## src/rtl/time_uart_reporter.sv

```systemverilog
// Serialises a snapshot of the four clock digits as the ASCII frame "DD:DD\r\n" on an 8N1 UART.
// One frame per accepted SEND; a SEND that arrives during a frame is dropped and flagged on OVERRUN.
module time_uart_reporter #(
    parameter int CLK_HZ = 50_000_000,
    parameter int BAUD   = 9600,
    parameter int CNT_W  = 13
) (
    input  logic       M_CLOCK,
    input  logic       M_RESET,
    input  logic [2:0] DIGIT_ONE,
    input  logic [3:0] DIGIT_TWO,
    input  logic [2:0] DIGIT_THREE,
    input  logic [3:0] DIGIT_FOUR,
    input  logic       SEND,
    output logic       TX,
    output logic       BUSY,
    output logic       FRAME_DONE,
    output logic       OVERRUN
);

    localparam int CLKS_PER_BIT = CLK_HZ / BAUD;
    localparam logic [CNT_W-1:0] LAST_CNT = CNT_W'(CLKS_PER_BIT - 1);

    typedef enum logic [1:0] {IDLE, START, DATA, STOP} state_t;

    state_t           state_r;
    logic [CNT_W-1:0] baud_cnt_r;
    logic [2:0]       bit_idx_r;
    logic [2:0]       byte_idx_r;
    logic [7:0]       shift_r;
    logic [15:0]      snap_r;
    logic             tx_r;
    logic             busy_r;
    logic             frame_done_r;
    logic             overrun_r;
    logic [7:0]       cur_byte_s;
    logic             bit_end_s;

    // Out-of-range digits are shown as '?' so a corrupt core value is visible on the terminal.
    function automatic logic [7:0] digit_ascii(input logic [3:0] d, input logic [3:0] max_d);
        logic [7:0] c;
        if (d > max_d) begin
            c = 8'h3F;
        end else begin
            c = 8'h30 + {4'h0, d};
        end
        return c;
    endfunction

    // Character of the frame currently being sent, taken only from the snapshot.
    always_comb begin
        cur_byte_s = 8'h3F;
        case (byte_idx_r)
            3'd0:    cur_byte_s = digit_ascii(snap_r[15:12], 4'd6);
            3'd1:    cur_byte_s = digit_ascii(snap_r[11:8], 4'd9);
            3'd2:    cur_byte_s = 8'h3A;
            3'd3:    cur_byte_s = digit_ascii(snap_r[7:4], 4'd5);
            3'd4:    cur_byte_s = digit_ascii(snap_r[3:0], 4'd9);
            3'd5:    cur_byte_s = 8'h0D;
            3'd6:    cur_byte_s = 8'h0A;
            default: cur_byte_s = 8'h3F;
        endcase
    end

    assign bit_end_s = (baud_cnt_r == LAST_CNT);

    // Frame sequencer: bit timing, byte stepping and all registered outputs.
    always_ff @(posedge M_CLOCK) begin
        if (M_RESET) begin
            state_r      <= IDLE;
            baud_cnt_r   <= '0;
            bit_idx_r    <= 3'd0;
            byte_idx_r   <= 3'd0;
            shift_r      <= 8'h00;
            snap_r       <= 16'h0000;
            tx_r         <= 1'b1;
            busy_r       <= 1'b0;
            frame_done_r <= 1'b0;
            overrun_r    <= 1'b0;
        end else begin
            frame_done_r <= 1'b0;
            overrun_r    <= SEND && busy_r;
            case (state_r)
                IDLE: begin
                    tx_r <= 1'b1;
                    if (SEND) begin
                        snap_r     <= {1'b0, DIGIT_ONE, DIGIT_TWO, 1'b0, DIGIT_THREE, DIGIT_FOUR};
                        state_r    <= START;
                        tx_r       <= 1'b0;
                        busy_r     <= 1'b1;
                        baud_cnt_r <= '0;
                        bit_idx_r  <= 3'd0;
                        byte_idx_r <= 3'd0;
                    end
                end
                START: begin
                    if (bit_end_s) begin
                        baud_cnt_r <= '0;
                        state_r    <= DATA;
                        bit_idx_r  <= 3'd0;
                        tx_r       <= cur_byte_s[0];
                        shift_r    <= {1'b0, cur_byte_s[7:1]};
                    end else begin
                        baud_cnt_r <= baud_cnt_r + CNT_W'(1);
                    end
                end
                DATA: begin
                    if (bit_end_s) begin
                        baud_cnt_r <= '0;
                        if (bit_idx_r == 3'd7) begin
                            state_r <= STOP;
                            tx_r    <= 1'b1;
                        end else begin
                            bit_idx_r <= bit_idx_r + 3'd1;
                            tx_r      <= shift_r[0];
                            shift_r   <= {1'b0, shift_r[7:1]};
                        end
                    end else begin
                        baud_cnt_r <= baud_cnt_r + CNT_W'(1);
                    end
                end
                STOP: begin
                    if (bit_end_s) begin
                        baud_cnt_r <= '0;
                        if (byte_idx_r == 3'd6) begin
                            state_r      <= IDLE;
                            busy_r       <= 1'b0;
                            frame_done_r <= 1'b1;
                        end else begin
                            byte_idx_r <= byte_idx_r + 3'd1;
                            state_r    <= START;
                            tx_r       <= 1'b0;
                        end
                    end else begin
                        baud_cnt_r <= baud_cnt_r + CNT_W'(1);
                    end
                end
                default: begin
                    state_r <= IDLE;
                    tx_r    <= 1'b1;
                    busy_r  <= 1'b0;
                end
            endcase
        end
    end

    assign TX         = tx_r;
    assign BUSY       = busy_r;
    assign FRAME_DONE = frame_done_r;
    assign OVERRUN    = overrun_r;

endmodule
```

## config.mk

```make
export PLATFORM = asap7
export DESIGN_NAME = time_uart_reporter
export DESIGN_NICKNAME = d
export VERILOG_FILES = /design/src/rtl/time_uart_reporter.sv
export SDC_FILE = /design/constraint.sdc
export NUM_CORES = 1
export LEC_CHECK = 0
export BUFFER_PORTS_ARGS = -buffer_cell BUFx2_ASAP7_75t_R
export CORE_ASPECT_RATIO = 0.6
export CORE_MARGIN = 2
export CORE_UTILIZATION = 30
export CORNER = TC
export DETAILED_ROUTE_END_ITERATION = 8
export PLACE_DENSITY_LB_ADDON = 0.3
export SLEW_MARGIN = 10
export SYNTH_ARGS = -nofsm -noshare
export SYNTH_HDL_FRONTEND = slang
export SYNTH_SLANG_ARGS = --single-unit
```

## constraint.sdc

```tcl
# times in ps, capacitances in fF
create_clock -name M_CLOCK -period 570 [get_ports M_CLOCK]
set_input_delay 28.5 -clock M_CLOCK [delete_from_list [all_inputs] [get_ports M_CLOCK]]
set_output_delay 28.5 -clock M_CLOCK [all_outputs]
set_load 5 [all_outputs]
```

==> results.json <==
{
  "outcome": "finished, final reports clean",
  "rows": 31,
  "track_usage": 0.0404,
  "netlist.area_leader.share": 0.339,
  "cap_violations": 0,
  "ant_nets": 0,
  "path_buf_inv": 1,
  "worst_r2r_path_depth": 6,
  "start_kind": "register",
  "ys_seq_area_frac": 0.339,
  "yosys_warnings": 1,
  "clockRootBuffer": "BUFx4",
  "cp.required_ps": 617,
  "ys_ff_latch": 44,
  "relSlewSlack": 0.445,
  "regToRegEndpoint": "byte_idx_r[0]",
  "fin_skew_ps": 4.55,
  "first_pass_iters": 4,
  "cts_num_sinks": 44,
  "hold_viol": 0,
  "crit_path_max_fanout": 30,
  "synthXorXnorAreaFrac": 0.00423,
  "diodes": 0,
  "place_worst_setup_slack_ps": 243,
  "final.fill_count": 542,
  "cp-end-kind": "register",
  "r2r-start": "state_r[0]",
  "post_route_cells_drive_above_1_share": 0.322,
  "crit_chain": "AND2x2 -> NAND2x1 -> BUFx3 -> NAND2x1 -> AND4x1 -> OA21x2",
  "core_sq_um": 121,
  "irDropWorstVdd_uv": 2010,
  "clockBufferDepth": 2,
  "m3_usage": 0.0582,
  "rsz0062_at_grt": "no",
  "max_freq_mhz": 3020,
  "drc": 0,
  "synth_comb_area_leader": "compound AO/OA/AOI/OAI gates",
  "synth.largest_area_cell": "DFFHQNx1",
  "cts_resized": 0,
  "slowest_delay_ps": 97,
  "drt_iter0_drc": 109,
  "use_m4": 0.0176,
  "syn_nets": 318,
  "vias": 2889,
  "viasPerCell": 7.45,
  "multi_input_area_sq_um": 22.4,
  "grt_overflow_total": 0,
  "synth.cell_area_sq_um": 37.9,
  "top_usage_layer": "M2",
  "crit_top_cell": "NAND2x1",
  "slew_viol_final": 0,
  "wl_microns": 792,
  "synth_flop_cell": "DFFHQNx1",
  "finalSetupTns_ps": 0,
  "die_w_microns": 18.5,
  "hpwl_microns": 561,
  "areaGrowthSynthToFinish_pct": 9.78,
  "synth.distinct_cells": 35,
  "numCtsBuffers": 5,
  "grt_pass1_wl_microns": 1250,
  "worst_pin_slew_ps": 178,
  "netlist_top_cells_area": "DFFHQNx1 34%, NAND2x1 6.7%, OA211x2 6.2%, OR3x1 4.6%, OA21x2 4.6%",
  "io_pins": 21,
  "h-tree-depth": 2,
  "synth_fa_ha_area_frac": 0,
  "synth_compound_area_frac": 0.298,
  "r2r_slack_ps": 239,
  "hold_path_class": "primary input to register",
  "dieArea_sq_um": 235,
  "grt_max_degree": 31,
  "synthSimpleGateAreaFrac": 0.288,
  "fin_nets": 342,
  "yosysMostFrequentCell": "DFFHQNx1",
  "finalCriticalPeriod_ps": 331,
  "cts.clk_slew.worst_paths_ps": 27,
  "holdPathEnd": "OVERRUN",
  "synth.avg_cell_area_sq_um": 0.126,
  "grt_pass1_vias": 2524,
  "async_reset_ff_frac": 0,
  "io_buffers": 20,
  "insertion_delay_ps": 59,
  "cp.arrival_ps": 378,
  "crit_slowest_cell": "DFFHQNx1",
  "min_delay_path_depth": 3,
  "post-route-period-util": 0.580,
  "min_from": "SEND",
  "die_y_microns": 12.7,
  "wire_per_inst_microns": 2.04,
  "synth_common_cells": "44 x DFFHQNx1, 29 x NAND2x1, 26 x INVx1",
  "fin_ws_ps": 239,
  "crit_cells": 6,
  "initial_core_util": 0.314,
  "register_area_sq_um": 12.8,
  "use_m2": 0.111,
  "syn_inst": 301,
  "leakage_nw": 34.6,
  "criticalPathCategory": "register to register",
  "cts_tree": "built",
  "setup_violations": 0,
  "critical_path.top_delay_family": "simple AND/OR/NAND/NOR gates",
  "power_density_nw_per_um2": 7620,
  "place.gp.congestion": 0.567
}
==> power breakdown <==
group	internal, mW	total (mW)	switching (mW)
Sequential	0.114	0.132	0.0182
Clock	0.0231	0.0543	0.0313
Combinational	0.0569	0.130	0.0734
==> per-stage QoR <==
step	util	hold WS (ps)	area (sq um)	power, mW	instances
after detailed placement	0.329	55.8	39.7	0.264	365
final	0.345	6.36	41.6	0.317	388
after global routing	0.345	6.18	41.6	0.330	388
after floorplan	-	31.1	37.9	0.256	301
after global placement	0.329	56.3	39.7	0.264	365
after CTS	0.345	4.67	41.6	0.318	388
==> registers in the layout, summed over array words and instances, names as in the netlist <==
register and cells:
state_r 2, FRAME_DONE 1, snap_r 14, TX 1, baud_cnt_r 13, byte_idx_r 3
BUSY 1, bit_idx_r 3, OVERRUN 1, shift_r 5
==> cells in the final DEF (no fill, tap or decap), types with 9 or more instances in the layout <==
cell type  Yosys  layout
OA21x2        17      17
BUFx2         15      35
OR3x1         20      20
AO21x1        18      18
AOI21x1       14      14
OR4x1          9       9
NAND2x1       29      29
DFFHQNx1      44      44
OA211x2       20      20
INVx1         26      26
AND3x1        12      12
==> routing by layer <==
layer | vias up | wire (microns)
M1 | 1145 | -
M4 | 20 | 84
M7 | - | 0
M6 | 0 | 0
M2 | 1562 | 381
M5 | 0 | 29
M3 | 162 | 296
==> worst max-delay path by stage <==
stage | slack [ps] | startpoint | end
finish | 239 | state_r[0] | byte_idx_r[0]
global route | 231 | state_r[0] | byte_idx_r[0]
CTS | 244 | state_r[0] | byte_idx_r[0]
detailed placement | 243 | state_r[0] | byte_idx_r[0]
global placement | 246 | state_r[0] | byte_idx_r[0]
floorplan | 266 | baud_cnt_r[0] | bit_idx_r[1]
==> worst reg2reg max path, stage by stage, from the launching register on <==
cell and delay (ps):
DFFHQNx1 97, AND2x2 53, NAND2x1 15, BUFx3 46, NAND2x1 51, AND4x1 37, OA21x2 22
==> final cells by class <==
type / count / area share
clock inverters: 1 / 0.00175
clock buffers: 7 / 0.0179
well taps: 62 / 0.0435
repair buffers: 36 / 0.0635
flip-flops and latches: 44 / 0.309
multi-input cells: 212 / 0.538
inverters: 26 / 0.0273
==> cells by family (layout without fill, tap and decap cells) <==
kind of cell / count (synthesis) / count (layout)
buffers and inverters: 45 / 70
XOR/XNOR: 1 / 1
flip-flops: 44 / 44
AND/OR/NAND/NOR: 116 / 116
AO/OA/AOI/OAI: 95 / 95
==> repair_timing <==
action / in CTS / in global routing
endpoints found under the hold margin: 16 / 0
hold buffers: 15 / 0
setup buffers: 0 / 0
No activity file was read; power rests on OpenSTA's default activity.
